This design was run with a modified .lib file in place of the original IHP SG13G2 PDK's. Gate delays, capacitances and power were changed (see the excerpt below), so these are not the results of the original IHP SG13G2. The PDK's .lef, .gds and wire RC files are unchanged.

<file path="config.mk">
export PLATFORM = ihp-sg13g2
export DESIGN_NAME = huffman_group_detect
export DESIGN_NICKNAME = d
export VERILOG_FILES = /design/src/rtl/huffman_pkg.sv /design/src/rtl/huffman_cam_entry.sv /design/src/rtl/huffman_group_detect.sv
export SDC_FILE = /design/constraint.sdc
export NUM_CORES = 1
export LEC_CHECK = 0
export ABC_AREA = 1
export BUFFER_PORTS_ARGS = -buffer_cell sg13g2_buf_1
export CORE_ASPECT_RATIO = 1.2
export CORE_MARGIN = 17
export CORE_UTILIZATION = 35
export CTS_CLUSTER_SIZE = 8
export DETAILED_ROUTE_END_ITERATION = 7
export LIB_FILES = /design/modified/sg13g2_stdcell_typ_1p20V_25C.lib
export PLACE_DENSITY = 0.52
export SLEW_MARGIN = 0
export SYNTH_ARGS = -nofsm -noshare
export SYNTH_HDL_FRONTEND = slang
export SYNTH_SLANG_ARGS = --single-unit
</file>
<file path="constraint.sdc">
create_clock -name clk -period 1.05 [get_ports clk]
set_clock_uncertainty 0.15 [all_clocks]
set_input_delay 0.0525 -clock clk [delete_from_list [all_inputs] [get_ports clk]]
set_output_delay 0.0525 -clock clk [all_outputs]
set_load 0.02 [all_outputs]
</file>
<file path="src/rtl/huffman_pkg.sv">
// Shared constants and helpers for the Huffman decoder datapath.
//   DEFAULT_D_W            : default symbol / config bus width
//   NUM_OF_k_BIT_CHARS     : table capacity for code length k (2^k)
//   cnt_width(n)           : width of a fill counter that must hold 0..n
package huffman_pkg;

  localparam int unsigned DEFAULT_D_W = 8;

  localparam int unsigned NUM_OF_2_BIT_CHARS = 4;
  localparam int unsigned NUM_OF_3_BIT_CHARS = 8;
  localparam int unsigned NUM_OF_4_BIT_CHARS = 16;
  localparam int unsigned NUM_OF_5_BIT_CHARS = 32;
  localparam int unsigned NUM_OF_6_BIT_CHARS = 64;
  localparam int unsigned NUM_OF_7_BIT_CHARS = 128;
  localparam int unsigned NUM_OF_8_BIT_CHARS = 256;

  function automatic int unsigned cnt_width(input int unsigned n);
    return $clog2(n + 1);
  endfunction

endpackage

</file>
<file path="src/rtl/huffman_cam_entry.sv">
// One (code, symbol) entry of the Huffman code-matching table.
//   clk, rst   : clock, synchronous active-high reset (clears valid)
//   clear      : drop the entry for a new configuration
//   load       : capture code_in/sym_in and mark the entry valid
//   d2check    : bit window compared against the stored code
//   hit        : entry valid and code equals d2check
//   sym        : stored symbol
module huffman_cam_entry #(
  parameter int unsigned C_W = 2,
  parameter int unsigned D_W = 8
) (
  input  logic           clk,
  input  logic           rst,
  input  logic           clear,
  input  logic           load,
  input  logic [C_W-1:0] code_in,
  input  logic [D_W-1:0] sym_in,
  input  logic [C_W-1:0] d2check,
  output logic           hit,
  output logic [D_W-1:0] sym
);

  logic           valid_q;
  logic [C_W-1:0] code_q;
  logic [D_W-1:0] sym_q;

  always_ff @(posedge clk) begin
    if (rst || clear) begin
      valid_q <= 1'b0;
    end else if (load) begin
      valid_q <= 1'b1;
    end
  end

  // Contents need no reset; valid gates every use of them.
  always_ff @(posedge clk) begin
    if (load) begin
      code_q <= code_in;
      sym_q  <= sym_in;
    end
  end

  // valid_q first so an unknown d2check cannot leak through an empty entry.
  assign hit = valid_q && (code_q == d2check);
  assign sym = sym_q;

endmodule

</file>
<file path="src/rtl/huffman_group_detect.sv">
// Code-matching table for a single Huffman code length C_W.
//   clk, rst     : clock, synchronous active-high reset (empties the table)
//   d_conf       : symbol of the entry being written
//   h_conf       : right-aligned code, bits [C_W-1:0] used
//   w_conf       : code width of the offered entry; only C_W is accepted
//   en_conf      : config write strobe
//   new_conf     : empty the table (wins over en_conf)
//   d2check      : current C_W-bit bitstream window
//   code_matched : d2check equals a valid stored code
//   data_encoded : symbol of the lowest-index match, 0 if none
module huffman_group_detect
  import huffman_pkg::*;
#(
  parameter int unsigned NUM_OF_CHARS = 4,
  parameter int unsigned D_W          = DEFAULT_D_W,
  parameter int unsigned C_W          = 2
) (
  input  logic           clk,
  input  logic           rst,
  input  logic [D_W-1:0] d_conf,
  input  logic [D_W-1:0] h_conf,
  input  logic [D_W-1:0] w_conf,
  input  logic           en_conf,
  input  logic           new_conf,
  input  logic [C_W-1:0] d2check,
  output logic           code_matched,
  output logic [D_W-1:0] data_encoded
);

  localparam int unsigned CntW = cnt_width(NUM_OF_CHARS);

  logic [CntW-1:0]     cnt_q;
  logic                write_ok;
  logic [NUM_OF_CHARS-1:0] hit;
  logic [D_W-1:0]      sym_arr [NUM_OF_CHARS];

  // Writes for other code lengths belong to sibling instances; a full table drops writes.
  assign write_ok = en_conf && !new_conf && (w_conf == D_W'(C_W)) &&
                    (cnt_q < CntW'(NUM_OF_CHARS));

  always_ff @(posedge clk) begin
    if (rst || new_conf) begin
      cnt_q <= '0;
    end else if (write_ok) begin
      cnt_q <= cnt_q + 1'b1;
    end
  end

  for (genvar i = 0; i < NUM_OF_CHARS; i++) begin : g_entry
    huffman_cam_entry #(
      .C_W (C_W),
      .D_W (D_W)
    ) u_entry (
      .clk     (clk),
      .rst     (rst),
      .clear   (new_conf),
      .load    (write_ok && (cnt_q == CntW'(i))),
      .code_in (h_conf[C_W-1:0]),
      .sym_in  (d_conf),
      .d2check (d2check),
      .hit     (hit[i]),
      .sym     (sym_arr[i])
    );
  end

  if (C_W < D_W) begin : g_unused
    logic unused_h_conf;
    assign unused_h_conf = ^h_conf[D_W-1:C_W];
  end

  // Scan from the top so the lowest-index hit is the last assignment and wins.
  always_comb begin
    code_matched = |hit;
    data_encoded = '0;
    for (int i = NUM_OF_CHARS - 1; i >= 0; i--) begin
      if (hit[i]) begin
        data_encoded = sym_arr[i];
      end
    end
  end

endmodule

</file>
<file path="ihp-sg13g2_excerpts/config.mk">
# Excerpt of ihp-sg13g2/config.mk
# A value set with ?= is a default, which the design's own settings replace.
export DONT_USE_CELLS += \
sg13g2_lgcp_1 \
sg13g2_sighold \
sg13g2_slgcp_1 \
sg13g2_dfrbp_2
export IO_PLACER_V ?= Metal2
export IO_PLACER_H ?= Metal3
export CORE_MARGIN ?= 17.5
export PLACE_DENSITY ?= 0.65
export MIN_ROUTING_LAYER    ?= Metal2
export MAX_ROUTING_LAYER    ?= Metal5
</file>
<file path="ihp-sg13g2_excerpts/tech.lef">
# Excerpt of ihp-sg13g2/lef/sg13g2_tech.lef
LAYER Metal1
  TYPE ROUTING ;
  DIRECTION HORIZONTAL ;
  PITCH 0.42 ;
  WIDTH 0.16 ;
END Metal1
LAYER Metal2
  TYPE ROUTING ;
  DIRECTION VERTICAL ;
  PITCH 0.48 ;
  WIDTH 0.20 ;
END Metal2
LAYER Metal3
  TYPE ROUTING ;
  DIRECTION HORIZONTAL ;
  PITCH 0.42 ;
  WIDTH 0.20 ;
END Metal3
LAYER Metal4
  TYPE ROUTING ;
  DIRECTION VERTICAL ;
  PITCH 0.48 ;
  WIDTH 0.20 ;
END Metal4
LAYER Metal5
  TYPE ROUTING ;
  DIRECTION HORIZONTAL ;
  PITCH 0.42 ;
  WIDTH 0.20 ;
END Metal5
# Excerpt of ihp-sg13g2/lef/sg13g2_stdcell.lef
SITE CoreSite
  CLASS CORE ;
  SIZE 0.48 BY 3.78 ;
END CoreSite
</file>
<file path="ihp-sg13g2_excerpts/setRC.tcl">
# Excerpt of ihp-sg13g2/setRC.tcl
# kohm/um and pF/um, for estimates until the routed wires are extracted.
set_layer_rc -layer Metal2 -resistance 2.53519E-03 -capacitance 1.69121E-04
set_layer_rc -layer Metal3 -resistance 1.54329E-03 -capacitance 1.82832E-04
set_layer_rc -layer Metal4 -resistance 6.31424E-04 -capacitance 1.66454E-04
set_layer_rc -layer Metal5 -resistance 6.84051E-04 -capacitance 8.57431E-05
set_wire_rc -signal -resistance 2.07259E-03 -capacitance 1.73072E-04
set_wire_rc -clock -resistance 2.48603E-03 -capacitance 1.44812E-04
</file>
<file path="ihp-sg13g2_excerpts/modified/cells.lib">
/* Modified .lib (not the original IHP SG13G2 values) */
/* Excerpt of the modified library that the flow read. Cells: for some kinds of gate, the type with
   the most instances after synthesis of the first run. Some cells of the worst setup path after
   layout of the first run are included. Delay tables are given for some arcs of that path, cut to
   the rows and columns near its slews and loads. Where several tables fit an arc's edges, the
   slowest sets its delay; tables that set no delay on this path are left out. The other tables are
   samples, cut to their first index points. Other cells, attributes and tables are omitted. */
/* /design/modified/sg13g2_stdcell_typ_1p20V_25C.lib (modified) */
library (sg13g2_stdcell_typ_1p20V_25C) {
  delay_model : table_lookup;
  capacitive_load_unit (1,pf);
  leakage_power_unit : "1pW";
  time_unit : "1ns";
  voltage_unit : "1V";
  input_threshold_pct_fall : 50;
  input_threshold_pct_rise : 50;
  nom_voltage : 1.2;
  output_threshold_pct_fall : 50;
  output_threshold_pct_rise : 50;
  slew_lower_threshold_pct_fall : 20;
  slew_lower_threshold_pct_rise : 20;
  slew_upper_threshold_pct_fall : 80;
  slew_upper_threshold_pct_rise : 80;
  power_lut_template (POWER_7x7ds1) {
    variable_1 : input_transition_time;
    variable_2 : total_output_net_capacitance;
  }
  lu_table_template (TIMING_DELAY_7x7ds1) {
    variable_1 : input_net_transition;
    variable_2 : total_output_net_capacitance;
  }
  power_lut_template (passive_POWER_7x1ds1) {
    variable_1 : input_transition_time;
  }
  cell (sg13g2_a21oi_1) {
    area : 9.072;
    cell_leakage_power : 49.2251;
    pin (Y) {
      direction : "output";
      function : "!((A1*A2)+B1)";
      timing () {
        related_pin : "A1";
        timing_sense : negative_unate;
        timing_type : combinational;
        cell_rise (TIMING_DELAY_7x7ds1) {
          index_1 ("0.0186, 0.0966, 0.174");
          index_2 ("0.001, 0.0234");
          values ( \
            "0.0347135, 0.13224", \
            "0.0537594, 0.15626", \
            "0.0641851, 0.176454" \
          );
        }
      }
    }
    pin (A1) {
      direction : "input";
      capacitance : 0.00241114;
      rise_capacitance : 0.00238874;
      fall_capacitance : 0.00243354;
    }
    pin (A2) {
      direction : "input";
      capacitance : 0.00243959;
      rise_capacitance : 0.00247666;
      fall_capacitance : 0.00240253;
    }
    pin (B1) {
      direction : "input";
      capacitance : 0.00230263;
      rise_capacitance : 0.00235904;
      fall_capacitance : 0.00224623;
    }
  }
  cell (sg13g2_buf_4) {
    area : 14.5152;
    cell_leakage_power : 148.436;
    pin (X) {
      direction : "output";
      function : "A";
    }
    pin (A) {
      direction : "input";
      capacitance : 0.00248044;
      rise_capacitance : 0.00258566;
      fall_capacitance : 0.00237522;
    }
  }
  cell (sg13g2_buf_8) {
    area : 23.5872;
    pin (X) {
      direction : "output";
      function : "A";
      timing () {
        related_pin : "A";
        timing_sense : positive_unate;
        timing_type : combinational;
        cell_fall (TIMING_DELAY_7x7ds1) {
          index_1 ("0.0186, 0.0966");
          index_2 ("0.001, 0.1872");
          values ( \
            "0.0579975, 0.118297", \
            "0.0921822, 0.153595" \
          );
        }
      }
    }
    pin (A) {
      direction : "input";
      capacitance : 0.00573907;
      rise_capacitance : 0.00583493;
      fall_capacitance : 0.00564322;
    }
  }
  cell (sg13g2_dfrbpq_1) {
    area : 48.9888;
    cell_leakage_power : 229.732;
    pin (Q) {
      direction : "output";
      function : "IQ";
    }
    pin (CLK) {
      direction : "input";
      capacitance : 0.0025758;
      rise_capacitance : 0.0027615;
      fall_capacitance : 0.00235916;
      internal_power () {
        rise_power (passive_POWER_7x1ds1) {
          index_1 ("0.0186, 0.0966");
          values ( \
            "0.0086165, 0.00831519" \
          );
        }
      }
    }
    pin (D) {
      direction : "input";
      capacitance : 0.00132025;
      rise_capacitance : 0.00131086;
      fall_capacitance : 0.00132964;
    }
    pin (RESET_B) {
      direction : "input";
      capacitance : 0.00473059;
      rise_capacitance : 0.00473983;
      fall_capacitance : 0.00472289;
    }
    ff (IQ,IQN) {
      clear : "RESET_B'";
      clocked_on : "CLK";
      next_state : "D";
    }
  }
  cell (sg13g2_dfrbpq_2) {
    area : 50.8032;
    pin (Q) {
      direction : "output";
      function : "IQ";
      timing () {
        related_pin : "CLK";
        timing_sense : non_unate;
        timing_type : rising_edge;
        cell_rise (TIMING_DELAY_7x7ds1) {
          index_1 ("0.0186, 0.0966, 0.174");
          index_2 ("0.001, 0.0468");
          values ( \
            "0.137333, 0.196181", \
            "0.168123, 0.226964", \
            "0.189186, 0.248014" \
          );
        }
      }
    }
    pin (CLK) {
      direction : "input";
      capacitance : 0.00258453;
      rise_capacitance : 0.00277054;
      fall_capacitance : 0.00236751;
    }
    pin (D) {
      direction : "input";
      capacitance : 0.00132365;
      rise_capacitance : 0.0013144;
      fall_capacitance : 0.00133291;
    }
    pin (RESET_B) {
      direction : "input";
      capacitance : 0.00477157;
      rise_capacitance : 0.0047812;
      fall_capacitance : 0.00476354;
    }
    ff (IQ,IQN) {
      clear : "RESET_B'";
      clocked_on : "CLK";
      next_state : "D";
    }
  }
  cell (sg13g2_inv_1) {
    area : 5.4432;
    cell_leakage_power : 45.3623;
    pin (Y) {
      direction : "output";
      function : "!(A)";
      timing () {
        related_pin : "A";
        timing_sense : negative_unate;
        timing_type : combinational;
        cell_fall (TIMING_DELAY_7x7ds1) {
          index_1 ("0.0186, 0.0966");
          index_2 ("0.001, 0.0234, 0.039");
          values ( \
            "0.0157082, 0.0569971, 0.0842203", \
            "0.0313505, 0.0931015, 0.122831" \
          );
        }
      }
    }
    pin (A) {
      direction : "input";
      capacitance : 0.00275275;
      rise_capacitance : 0.00280243;
      fall_capacitance : 0.00270308;
    }
  }
  cell (sg13g2_nand2_1) {
    area : 7.2576;
    cell_leakage_power : 34.9356;
    pin (Y) {
      direction : "output";
      function : "!(A*B)";
      internal_power () {
        related_pin : "B";
        rise_power (POWER_7x7ds1) {
          index_1 ("0.0186, 0.0966");
          index_2 ("0.001, 0.0234, 0.039");
          values ( \
            "0.00163043, 0.00175375, 0.00173312", \
            "0.00150292, 0.00163996, 0.00164431" \
          );
        }
      }
    }
    pin (A) {
      direction : "input";
      capacitance : 0.00187585;
      rise_capacitance : 0.00190297;
      fall_capacitance : 0.00184874;
    }
    pin (B) {
      direction : "input";
      capacitance : 0.00193578;
      rise_capacitance : 0.00201242;
      fall_capacitance : 0.00185913;
    }
  }
  cell (sg13g2_nand3_1) {
    area : 9.072;
    pin (Y) {
      direction : "output";
      function : "!(A*B*C)";
      timing () {
        related_pin : "A";
        timing_sense : negative_unate;
        timing_type : combinational;
        cell_fall (TIMING_DELAY_7x7ds1) {
          index_1 ("0.0186, 0.0966");
          index_2 ("0.001, 0.0234, 0.039");
          values ( \
            "0.0329472, 0.135182, 0.204979", \
            "0.0520654, 0.162811, 0.233006" \
          );
        }
      }
    }
    pin (A) {
      direction : "input";
      capacitance : 0.00187185;
      rise_capacitance : 0.00189523;
      fall_capacitance : 0.00184847;
    }
    pin (B) {
      direction : "input";
      capacitance : 0.00195617;
      rise_capacitance : 0.00202469;
      fall_capacitance : 0.00188765;
    }
    pin (C) {
      direction : "input";
      capacitance : 0.00193646;
      rise_capacitance : 0.00201516;
      fall_capacitance : 0.00185776;
    }
  }
  cell (sg13g2_nor2_2) {
    area : 10.8864;
    cell_leakage_power : 84.5891;
    pin (Y) {
      direction : "output";
      function : "!(A+B)";
      timing () {
        related_pin : "A";
        timing_sense : negative_unate;
        timing_type : combinational;
        cell_rise (TIMING_DELAY_7x7ds1) {
          index_1 ("0.0186, 0.0966, 0.174");
          index_2 ("0.001, 0.0234, 0.039");
          values ( \
            "0.0449098, 0.121071, 0.172778", \
            "0.07151, 0.156064, 0.208678", \
            "0.0850331, 0.183232, 0.238916" \
          );
        }
      }
    }
    pin (A) {
      direction : "input";
      capacitance : 0.00400429;
      rise_capacitance : 0.00397274;
      fall_capacitance : 0.00403584;
    }
    pin (B) {
      direction : "input";
      capacitance : 0.00386698;
      rise_capacitance : 0.00396827;
      fall_capacitance : 0.00376568;
    }
  }
  cell (sg13g2_o21ai_1) {
    area : 9.072;
    cell_leakage_power : 64.5864;
    pin (Y) {
      direction : "output";
      function : "!((A1+A2)*B1)";
      timing () {
        related_pin : "B1";
        timing_sense : negative_unate;
        timing_type : combinational;
        when : "(!A1 * A2)";
        cell_rise (TIMING_DELAY_7x7ds1) {
          index_1 ("0.0186, 0.0966");
          index_2 ("0.001, 0.0234");
          values ( \
            "0.0230659, 0.0913994", \
            "0.043993, 0.129585" \
          );
        }
      }
      internal_power () {
        related_pin : "B1";
        rise_power (POWER_7x7ds1) {
          index_1 ("0.0186, 0.0966");
          index_2 ("0.001, 0.0234, 0.039");
          values ( \
            "0.00112199, 0.00146223, 0.00145718", \
            "0.00102038, 0.00130586, 0.00133168" \
          );
        }
      }
    }
    pin (A1) {
      direction : "input";
      capacitance : 0.00232637;
      rise_capacitance : 0.00239028;
      fall_capacitance : 0.00226245;
    }
    pin (A2) {
      direction : "input";
      capacitance : 0.00230501;
      rise_capacitance : 0.002434;
      fall_capacitance : 0.00217603;
    }
    pin (B1) {
      direction : "input";
      capacitance : 0.00221464;
      rise_capacitance : 0.00227674;
      fall_capacitance : 0.00215255;
    }
  }
  cell (sg13g2_tiehi) {
    area : 7.2576;
    cell_leakage_power : 45.8722;
    pin (L_HI) {
      direction : "output";
      function : "1";
    }
  }
  cell (sg13g2_xnor2_1) {
    area : 14.5152;
    cell_leakage_power : 97.3835;
    pin (Y) {
      direction : "output";
      function : "!(A^B)";
      timing () {
        related_pin : "B";
        timing_sense : positive_unate;
        timing_type : combinational;
        when : "A";
        cell_rise (TIMING_DELAY_7x7ds1) {
          index_1 ("0.0186, 0.0966");
          index_2 ("0.001, 0.0234");
          values ( \
            "0.0714755, 0.141641", \
            "0.105348, 0.177095" \
          );
        }
      }
    }
    pin (A) {
      direction : "input";
      capacitance : 0.004385;
      rise_capacitance : 0.00441088;
      fall_capacitance : 0.00435911;
    }
    pin (B) {
      direction : "input";
      capacitance : 0.00396888;
      rise_capacitance : 0.0039855;
      fall_capacitance : 0.00395227;
    }
  }
}
</file>
(results with the modified .lib)
## Use of the excerpt's cells after synthesis of the first run

Instances and area:

| cell | count | area (um^2) |
|---|---|---|
| nand2_1 | 97 | 704.0 |
| inv_1 | 59 | 321.1 |
| dfrbpq_1 | 47 | 2,302.5 |
| o21ai_1 | 42 | 381.0 |
| nand3_1 | 26 | 235.9 |
| a21oi_1 | 16 | 145.2 |
| buf_4 | 7 | 101.6 |
| xnor2_1 | 4 | 58.1 |
| buf_8 | 3 | 70.8 |
| nor2_2 | 3 | 32.7 |
| tiehi | 1 | 7.3 |
| types not in the excerpt (5) | 15 | 137.9 |
| all cells | 320 | 4,497.9 |

## Worst setup path after layout of the first run, arc by arc

Loads are pin plus wire capacitance. Wire resistance can move a delay away from a plain table lookup.

| start of the path | value |
|---|---|
| path type | register -> output |
| launch clock arrival | 0.1975 ns |

Arcs:

| cell | pins | transitions | wire delay to the input (ns) | input slew (ns) | fanout | load capacitance (pF) | arc delay (ns) |
|---|---|---|---|---|---|---|---|
| dfrbpq_2 | CLK to Q | rise to rise | 0.0000 | 0.0415 | 2 | 0.0153 | 0.1646 |
| xnor2_1 | B to Y | rise to rise | 0.0003 | 0.0361 | 1 | 0.0025 | 0.0838 |
| nand3_1 | A to Y | rise to fall | 0.0000 | 0.0596 | 2 | 0.0094 | 0.0827 |
| buf_8 | A to X | fall to fall | 0.0001 | 0.0764 | 7 | 0.0357 | 0.0944 |
| buf_1 | A to X | fall to fall | 0.0005 | 0.0274 | 2 | 0.0052 | 0.0614 |
| o21ai_1 | B1 to Y | fall to rise | 0.0000 | 0.0238 | 1 | 0.0043 | 0.0347 |
| inv_1 | A to Y | rise to fall | 0.0000 | 0.0683 | 1 | 0.0058 | 0.0374 |
| nand2_2 | A to Y | fall to rise | 0.0001 | 0.0256 | 1 | 0.0047 | 0.0207 |
| nand2_2 | A to Y | rise to fall | 0.0000 | 0.0193 | 1 | 0.0063 | 0.0298 |
| buf_8 | A to X | fall to fall | 0.0000 | 0.0230 | 1 | 0.0223 | 0.0667 |

| at the end point | value |
|---|---|
| data arrival time | 0.8752 ns |
| required time | 0.8475 ns |
| slack | -0.0276 ns |

(results with the modified .lib)
==> flow_summary.yaml, run 1 <==
outcome:
  status: "finished, violations left"
  violations: "setup timing"
final_layout:
  regArea_um2: 2304
  drive_above_1_share: 0.1638
  final_nets: 489
  fillers: 766
  fin_cells: 458
  finish.utilization: 0.4837
  final_cell_area_um2: 6038
  area_growth_pct: 34.25
  diodes: 0
  multiInputGateArea_um2: 1780
sta:
  slew_viol_final: 0
  worst_slew_pin_slew_ps: 154.5
  timing.fmax_ghz: 0.9279
  fin_crit_ps: 1078
  hold_viol_final: 0
  whs_ps: 7.754
  period_share: 1.026
  max-slew-margin-rel: 0.9384
  drv_fanout: 0
  setup_viol: 4
  finalWorstSetupSlack_ps: -27.65
  rsz0062_at_grt: "yes"
clock_tree:
  insertion_delay_ps: 200
  numCtsBuffers: 9
  cts_buffer_depth: 2
  cts_num_sinks: 47
  clk_pin_slew_ps: 40
  cts-root-buf: "buf_4"
  cts_tree: "built"
  h-tree-depth: 3
drt:
  metal4_length_um: 163
  wire_per_inst_um: 18.33
  wl_um: 8396
  wl_metal3_um: 3637
  initialDrtViolationCount: 83
  drc_errors: 0
  metal2_length_um: 4594
  via_count: 2228
  ant_nets: 0
  vias_per_cell: 4.865
  drtPass1Iterations: 4
pwr:
  power.static_leakage_nw: 315.4
  clockPowerShare: 0.226
  p_seq_frac: 0.734
  power_density_nw_per_um2: 427.9
  p_sw_frac: 0.1680
  internal_power_mw: 2.149
  switching_power_uw: 434.1
  ir_drop_mv: 6.584
  comb_power_share: 0.040
floorplanning:
  io_pins: 39
  dieArea_um2: 21750
  die_w_um: 137.5
  core_area_um2: 12480
  start_util: 0.3603
  nWellTaps: 0
  row_count: 32
  die_y_um: 158.2
worst_setup_path:
  crit_type: "reg2out"
  cp_data_arrival_time_ps: 880
  required_ps: 850
  crit_start: "g_entry[0].u_entry.code_q[0]$_DFFE_PP_"
  crit_family: "buffers and inverters"
  worstPathMaxFanout: 7
  cp_cell_sequence: "xnor2_1 > nand3_1 > buf_8 > buf_1 > o21ai_1 > inv_1 > nand2_2 > nand2_2 > buf_8"
  critPathBufInv: 4
  critical_path.endpoint_type: "primary output"
  max_stage_delay_ps: 160
  r2r_start: "cnt_q[2]$_SDFFE_PP0P_"
  cp-start-kind: "flop"
  crit_path_top_delay_cell: "dfrbpq_2"
run:
  maxCapViolations: 0
placement:
  dp_hpwl_um: 6353
  dp_cells: 416
  place_area_um2: 5106
  pre_cts_ws_ps: 20.85
  place.gp.congestion: 0.5524
  port_buffers: 32
hold_path:
  hp-start: "w_conf[6]"
  hp-class: "in2reg"
logic_synthesis:
  syn-cell-area_um2: 4498
  yosysUniqueCellTypes: 16
  yosys_warnings: 1
  syn_avg_cell_area_um2: 14.06
  syn_inst: 320
  ys_seq_area_frac: 0.5119
  ys_seq_elements: 47
grt:
  grt_pass1_wl_um: 13230
  grt_max_degree: 9
  grt_pass1_vias: 2251
  grt.overflow.total: 0
  grtUsageTotal: 0.05518
  antenna_found_initial: 0
## kinds of logic (layout without fill, tap and decap cells)
group           after synthesis  count (layout)  share of synthesized area
other cells                   1              47                   0.001614
simple gates                139             139                     0.2428
compound gates               58              58                     0.1170
xor+xnor                      4               4                    0.01291
buf+inv                      71             163                     0.1138
flops                        47              47                     0.5119
## registers in the layout (all words and copies together) (netlist names)
register / flops
g_entry.u_entry.sym: 32
g_entry.u_entry.code_q: 8
g_entry.u_entry.valid_q: 4
cnt_q: 3
## layer usage
metal | GRT usage | vias to the layer above | part of all wire
Metal5 | 0 | - | 0
Metal1 | - | 1254 | -
Metal2 | 0.1456 | 940 | 0.55
Metal4 | 0 | 0 | 0.019
Metal3 | 0.08434 | 34 | 0.43
## metrics by stage
stage	setup TNS (ps)	power, mW
floorplan	0	1.965
detailed placement	0	1.995
global placement	0	1.993
CTS	-182.9	2.609
global route	-818.5	2.686
finish	-45.82	2.584
## power by group through the flow
| stage | registers (mW) | clock network (mW) | logic, mW |
|---|---|---|---|
| 3_3_place_gp | 1.92 | 0 | 0.0730 |
| 3_5_place_dp | 1.92 | 0 | 0.0743 |
| 2_1_floorplan | 1.92 | 0 | 0.0461 |
| 4_1_cts | 1.90 | 0.612 | 0.101 |
| 6_report | 1.90 | 0.583 | 0.103 |
| 5_1_grt | 1.89 | 0.671 | 0.121 |
## Yosys cell counts
cell	number	area, um^2
a21oi_1	16	145.2
buf_4	7	101.6
xnor2_1	4	58.06
nand3_1	26	235.9
inv_1	59	321.1
nor2_1	2	14.52
nand2_1	97	704.0
tiehi	1	7.258
buf_8	3	70.76
dfrbpq_1	47	2302
o21ai_1	42	381.0
buf_2	2	18.14
nand2_2	1	10.89
nor2_2	3	32.66
nand2b_1	9	81.65
nand3b_1	1	12.70
## timing repair
action,CTS,global route
resized for setup,38,34
hold buffers,15,0
endpoints found under the hold margin,47,0
setup endpoints to repair,9,39
pin swaps,3,12
cloned,0,0
setup buffers,5,13
## final cells by class
| type | instances | share of cell area |
|---|---|---|
| flip-flops and latches | 47 | 0.3816 |
| multi-input cells | 201 | 0.2948 |
| repair buffers | 94 | 0.1899 |
| tie cells | 47 | 0.05649 |
| inverters | 59 | 0.05469 |
| clock buffers | 9 | 0.02163 |
| clock inverters | 1 | 0.0009014 |
## tightest hold or removal path, cell delays in order
cell,delay (ps)
buf_1,40
inv_1,20
nand3_1,30
nor2_2,50
buf_1,70
nand3_1,30
a21oi_1,40
## path summary, 6_finish.rpt
kind                                               to  slack (ps)  cells after the start
hold / removal                  cnt_q[0]$_SDFFE_PP0P_           8                      7
hold reg to reg   g_entry[0].u_entry.sym[7]$_DFFE_PP_          70                      2
setup reg to reg  g_entry[0].u_entry.sym[1]$_DFFE_PP_          60                      8
setup / recovery                      data_encoded[6]         -30                      9
## cells in the final DEF (no fill, tap or decap), drive strengths merged
cell / count
a21oi: 16
buf: 88
dfrbpq: 47
dlygate4sd2: 1
dlygate4sd3: 14
inv: 60
nand2: 98
nand2b: 9
nand3: 26
nand3b: 1
nor2: 5
o21ai: 42
tiehi: 47
xnor2: 4
No activity file was read; power rests on OpenSTA's default activity.
==> run 2, diff against run 1 <==
--- a/config.mk
+++ b/config.mk
@@ -12,6 +12,7 @@
 export CORE_UTILIZATION = 35
 export CTS_CLUSTER_SIZE = 8
 export DETAILED_ROUTE_END_ITERATION = 7
+export HOLD_SLACK_MARGIN = 0.02
 export LIB_FILES = /design/modified/sg13g2_stdcell_typ_1p20V_25C.lib
 export PLACE_DENSITY = 0.52
 export SLEW_MARGIN = 0
(results with the modified .lib)
==> run 2 against run 1 <==
Against the previous run: the flow still finishes with violations (setup timing); register-to-register slack hardly changed; non-clock buffer count stayed put; setup slack hardly changed; combinational power hardly changed; critical path depth stayed put; flip-flop and latch count stayed put; final cell count stayed put; cell area stayed put; utilization stayed put; highest routed layer unchanged.
==> flow_summary.yaml, run 2 (synthesized netlist as in run 1, its figures left out) <==
outcome:
  status: "finished, violations left"
  violations: "setup timing"
placement:
  pre_cts_ws_ps: 20.85
  place_area_um2: 5106
  dp_hpwl_um: 6353
  port_buffers: 32
  place.gp.congestion: 0.5524
pwr:
  switching_power_uw: 434.2
  comb_power_share: 0.040
  internal_power_mw: 2.149
  power.static_leakage_nw: 315.4
  clockPowerShare: 0.226
  power_density_nw_per_um2: 427.9
  p_seq_frac: 0.734
  ir_drop_mv: 6.584
  p_sw_frac: 0.1681
sta:
  finalWorstSetupSlack_ps: -27.43
  period_share: 1.026
  timing.fmax_ghz: 0.9281
  worst_slew_pin_slew_ps: 153.7
  drv_fanout: 0
  setup_viol: 4
  hold_viol_final: 0
  max-slew-margin-rel: 0.9387
  rsz0062_at_grt: "yes"
  whs_ps: 4.704
  fin_crit_ps: 1077
  slew_viol_final: 0
final_layout:
  diodes: 0
  final_cell_mix: "nand2_1 (82), inv_1 (55), tiehi (47), buf_1 (47), dfrbpq_1 (46)"
  final_nets: 489
  final_common_cell: "nand2_1"
  largest_reg_flops: 32
  final_cell_area_um2: 6038
  area_growth_pct: 34.25
  drive_above_1_share: 0.1638
floorplanning:
  nWellTaps: 0
  core_area_um2: 12480
  dieArea_um2: 21750
  start_util: 0.3603
  die_w_um: 137.5
  io_pins: 39
  die_y_um: 158.2
  row_count: 32
clock_tree:
  clk_pin_slew_ps: 40
  cts-root-buf: "buf_4"
  insertion_delay_ps: 200
  cts_num_sinks: 47
  h-tree-depth: 3
  cts_tree: "built"
  numCtsBuffers: 9
  cts_buffer_depth: 2
  hold_buffers: 15
grt:
  grtUsageTotal: 0.05518
  grt_pass1_vias: 2252
  antenna_found_initial: 0
  grt_max_degree: 9
  grt.overflow.total: 0
  grt_pass1_wl_um: 13230
drt:
  initialDrtViolationCount: 85
  metal4_length_um: 150
  via_count: 2225
  wl_metal3_um: 3627
  wl_um: 8383
  ant_nets: 0
  drc_errors: 0
  wire_per_inst_um: 18.30
  drtPass1Iterations: 4
  metal2_length_um: 4605
  vias_per_cell: 4.858
run:
  maxCapViolations: 0
hold_path:
  hp-class: "in2reg"
worst_setup_path:
  cp-start-kind: "flop"
  worstPathMaxFanout: 7
  critical_path.endpoint_type: "primary output"
  crit_type: "reg2out"
  required_ps: 850
  cp_data_arrival_time_ps: 870
## run 2: routing by layer
layer,up-vias,track usage,part of all wire
Metal4,0,0,0.018
Metal5,-,0,0
Metal1,1253,-,-
Metal3,30,0.08434,0.43
Metal2,942,0.1456,0.55
## run 2: layout make-up
class | instances | area, um^2
fillers | 766 | 6445
flip-flops and latches | 47 | 2304
multi-input cells | 201 | 1780
repair buffers | 94 | 1147
tie cells | 47 | 341.1
inverters | 59 | 330.2
clock buffers | 9 | 130.6
clock inverters | 1 | 5.443
## run 2: per-stage QoR
stage / util / std cells / power, mW / setup TNS [ps]
CTS: 0.4622 / 446 / 2.609 / -178.1
global route: 0.4837 / 458 / 2.686 / -812.1
global placement: 0.4090 / 416 / 1.993 / 0
detailed placement: 0.4090 / 416 / 1.995 / 0
finish: 0.4837 / 458 / 2.584 / -43.65
floorplan: - / 366 / 1.965 / 0
## run 2: timing repair
item | CTS | global route
setup buffers | 5 | 13
hold endpoints to repair | 47 | 2
endpoints found under the setup margin | 9 | 39
resized for setup | 38 | 34
pin swaps | 3 | 12
## run 2: worst paths after layout
kind | depth (start not counted) | slack [ps] | to | from
max | 9 | -30 | data_encoded[6] | g_entry[0].u_entry.code_q[0]$_DFFE_PP_
min | 7 | 5 | cnt_q[0]$_SDFFE_PP0P_ | w_conf[6]
max reg2reg | 8 | 60 | g_entry[0].u_entry.sym[1]$_DFFE_PP_ | cnt_q[2]$_SDFFE_PP0P_
min reg2reg | 2 | 70 | g_entry[0].u_entry.sym[7]$_DFFE_PP_ | g_entry[0].u_entry.sym[7]$_DFFE_PP_
## run 2: critical path: stages (launching register included)
cell,delay (ps)
dfrbpq_2,160
xnor2_1,80
nand3_1,80
buf_8,90
buf_1,60
o21ai_1,30
inv_1,40
nand2_2,20
nand2_2,30
buf_8,70
## run 2: power groups by stage
| stage | Clock (mW) | Combinational, mW | Sequential [mW] |
|---|---|---|---|
| CTS | 0.612 | 0.101 | 1.90 |
| floorplan | 0 | 0.0461 | 1.92 |
| detailed placement | 0 | 0.0743 | 1.92 |
| finish | 0.583 | 0.103 | 1.90 |
| global route | 0.671 | 0.121 | 1.89 |
| global placement | 0 | 0.0730 | 1.92 |
==> run 3, diff against run 2 <==
--- a/config.mk
+++ b/config.mk
@@ -9,12 +9,12 @@
 export BUFFER_PORTS_ARGS = -buffer_cell sg13g2_buf_1
 export CORE_ASPECT_RATIO = 1.2
 export CORE_MARGIN = 17
-export CORE_UTILIZATION = 35
+export CORE_UTILIZATION = 57
 export CTS_CLUSTER_SIZE = 8
 export DETAILED_ROUTE_END_ITERATION = 7
 export HOLD_SLACK_MARGIN = 0.02
 export LIB_FILES = /design/modified/sg13g2_stdcell_typ_1p20V_25C.lib
-export PLACE_DENSITY = 0.52
+export PLACE_DENSITY = 0.79
 export SLEW_MARGIN = 0
 export SYNTH_ARGS = -nofsm -noshare
 export SYNTH_HDL_FRONTEND = slang
(results with the modified .lib)
==> run 3 against run 2 <==
Against the previous run: the flow finishes with violations (hold timing, setup timing); global-route usage up 2.1 points; flip-flop and latch count unchanged; worst hold slack worse by 5.1 ps; critical path depth down 1; cell area up 0.21%; utilization up 31 points; power down 0.27%; setup slack worse by 14 ps; maximum frequency down 1.3%; count of clock-buffer cells in the layout unchanged; critical path type unchanged; largest cell class unchanged.
==> flow_summary.yaml, run 3 (synthesized netlist as in run 1, its figures left out) <==
outcome:
  status: "finished, violations left"
  violations: "hold timing, setup timing"
worst_setup_path:
  cp_cell_sequence: "xnor2_1 > buf_4 > buf_1 > nand3_1 > nand2_1 > nand2_2 > a21oi_2 > buf_8"
  worstPathMaxFanout: 7
  max_stage_delay_ps: 150
  r2r_cells: 6
  crit_type: "reg2out"
  required_ps: 850
  critPathBufInv: 3
  rrSetupSlack_ps: 80
  cp-start-kind: "flop"
  reg2reg_to: "g_entry[2].u_entry.sym[7]$_DFFE_PP_"
  cp_data_arrival_time_ps: 890
  r2r_start: "cnt_q[2]$_SDFFE_PP0P_"
  critical_path.endpoint_type: "primary output"
  crit_path_top_delay_cell: "dfrbpq_1"
  crit_family: "buffers and inverters"
sta:
  max-slew-margin-rel: 0.9422
  finalWorstSetupSlack_ps: -41.41
  fin_crit_ps: 1091
  whs_ps: -0.3632
  drv_fanout: 0
  timing.fmax_ghz: 0.9162
  rsz0062_at_grt: "yes"
  worst_slew_pin_slew_ps: 145.0
  period_share: 1.039
  slew_viol_final: 0
  setup_viol: 8
  hold_viol_final: 1
drt:
  vias_per_cell: 5.063
  wl_metal3_um: 3157
  ant_nets: 0
  wire_per_inst_um: 18.85
  drtPass1Iterations: 4
  drc_errors: 0
  wl_um: 8635
  metal4_length_um: 421
  metal2_length_um: 5056
  initialDrtViolationCount: 144
  via_count: 2319
clock_tree:
  h-tree-depth: 3
  numCtsBuffers: 9
  insertion_delay_ps: 190
  cts_buffer_depth: 2
  clk_pin_slew_ps: 40
  cts_tree: "built"
  cts_num_sinks: 47
  hold_buffers: 14
  cts-root-buf: "buf_4"
grt:
  grt_pass1_wl_um: 12900
  grt.overflow.total: 0
  grt_max_degree: 9
  antenna_found_initial: 0
  grtUsageTotal: 0.07569
  grt_pass1_vias: 2233
pwr:
  finalPower_mw: 2.577
  ir_drop_mv: 3.730
  power_density_nw_per_um2: 425.9
  power.static_leakage_nw: 86.43
floorplanning:
  row_count: 25
  start_util: 0.5902
  die_y_um: 131.3
  nWellTaps: 0
  core_area_um2: 7620
  die_w_um: 115.1
  io_pins: 39
  dieArea_um2: 15110
run:
  maxCapViolations: 0
placement:
  place.gp.congestion: 0.5113
  port_buffers: 32
  place_area_um2: 5055
  dp_hpwl_um: 5880
  pre_cts_ws_ps: 10.67
final_layout:
  drive_above_1_share: 0.1528
  fillers: 316
  final_cell_area_um2: 6051
  final_nets: 489
  final_common_cell: "nand2_1"
  area_growth_pct: 34.53
  final_cell_mix: "nand2_1 (84), inv_1 (54), buf_1 (50)"
  largest_reg_flops: 32
  diodes: 0
hold_path:
  hp-class: "in2reg"
  hp-start: "w_conf[2]"
  hold_end: "cnt_q[0]$_SDFFE_PP0P_"
  hold_path_depth: 7
[run 3: changes by cell type in the layout (fill, tap and decap cells not counted), sizes merged]
cell         change
buf              +1
dlygate4sd2      -1
[run 3: worst reg2reg max path: cells and delay by family, from the launching register on]
| family | cells | stage delay, ps |
|---|---|---|
| simple gates | 3 | 290 |
| flops | 1 | 140 |
| buf+inv | 2 | 190 |
| compound gates | 1 | 100 |
[run 3: repair_timing]
item                                    CTS  global route
endpoints found under the hold margin    47             1
gates resized for setup                  33            42
endpoints found under the setup margin   10            37
setup buffers                             7            19
pin swaps                                 5            10
[run 3: worst max path at each step]
stage / start / to / slack (ps) / depth (start not counted)
final: g_entry[3].u_entry.code_q[0]$_DFFE_PP_ / data_encoded[2] / -40 / 8
after global routing: g_entry[3].u_entry.code_q[0]$_DFFE_PP_ / data_encoded[2] / -120 / 8
after CTS: g_entry[0].u_entry.code_q[1]$_DFFE_PP_ / data_encoded[0] / -40 / 8
after detailed placement: cnt_q[2]$_SDFFE_PP0P_ / g_entry[3].u_entry.code_q[0]$_DFFE_PP_ / 10 / 6
after global placement: cnt_q[2]$_SDFFE_PP0P_ / g_entry[3].u_entry.code_q[0]$_DFFE_PP_ / 40 / 6
after floorplan: cnt_q[2]$_SDFFE_PP0P_ / g_entry[3].u_entry.code_q[0]$_DFFE_PP_ / 250 / 7
[run 3: routing by layer]
layer / track usage / part of all wire / up-vias
Metal5: 0 / 0 / -
Metal2: 0.2021 / 0.59 / 995
Metal1: - / - / 1253
Metal4: 0 / 0.049 / 0
Metal3: 0.1089 / 0.37 / 71
[run 3: where the power goes]
| group | internal (mW) | switching (mW) |
|---|---|---|
| sequential | 1.89 | 0.00244 |
| clock | 0.211 | 0.362 |
| combinational | 0.0439 | 0.0624 |
[run 3: metrics by stage]
step,TNS [ps],std cells,hold slack (ps),utilization
after floorplan,0,366,10.71,-
after detailed placement,0,410,65.88,0.6633
after global placement,0,410,63.09,0.6633
after global routing,-836.1,458,16.26,0.7940
final,-200.6,458,-0.3632,0.7940
after CTS,-302.4,440,-49.69,0.7426
[run 3: cell type report]
class / count / area (um^2) / share of cell area
Tie cell: 47 / 341.1 / 0.05637
Multi-Input combinational cell: 201 / 1762 / 0.2912
Sequential cell: 47 / 2304 / 0.3808
Clock inverter: 1 / 5.443 / 0.0008996
Inverter: 59 / 342.9 / 0.05667
Timing Repair Buffer: 94 / 1165 / 0.1925
Clock buffer: 9 / 130.6 / 0.02159
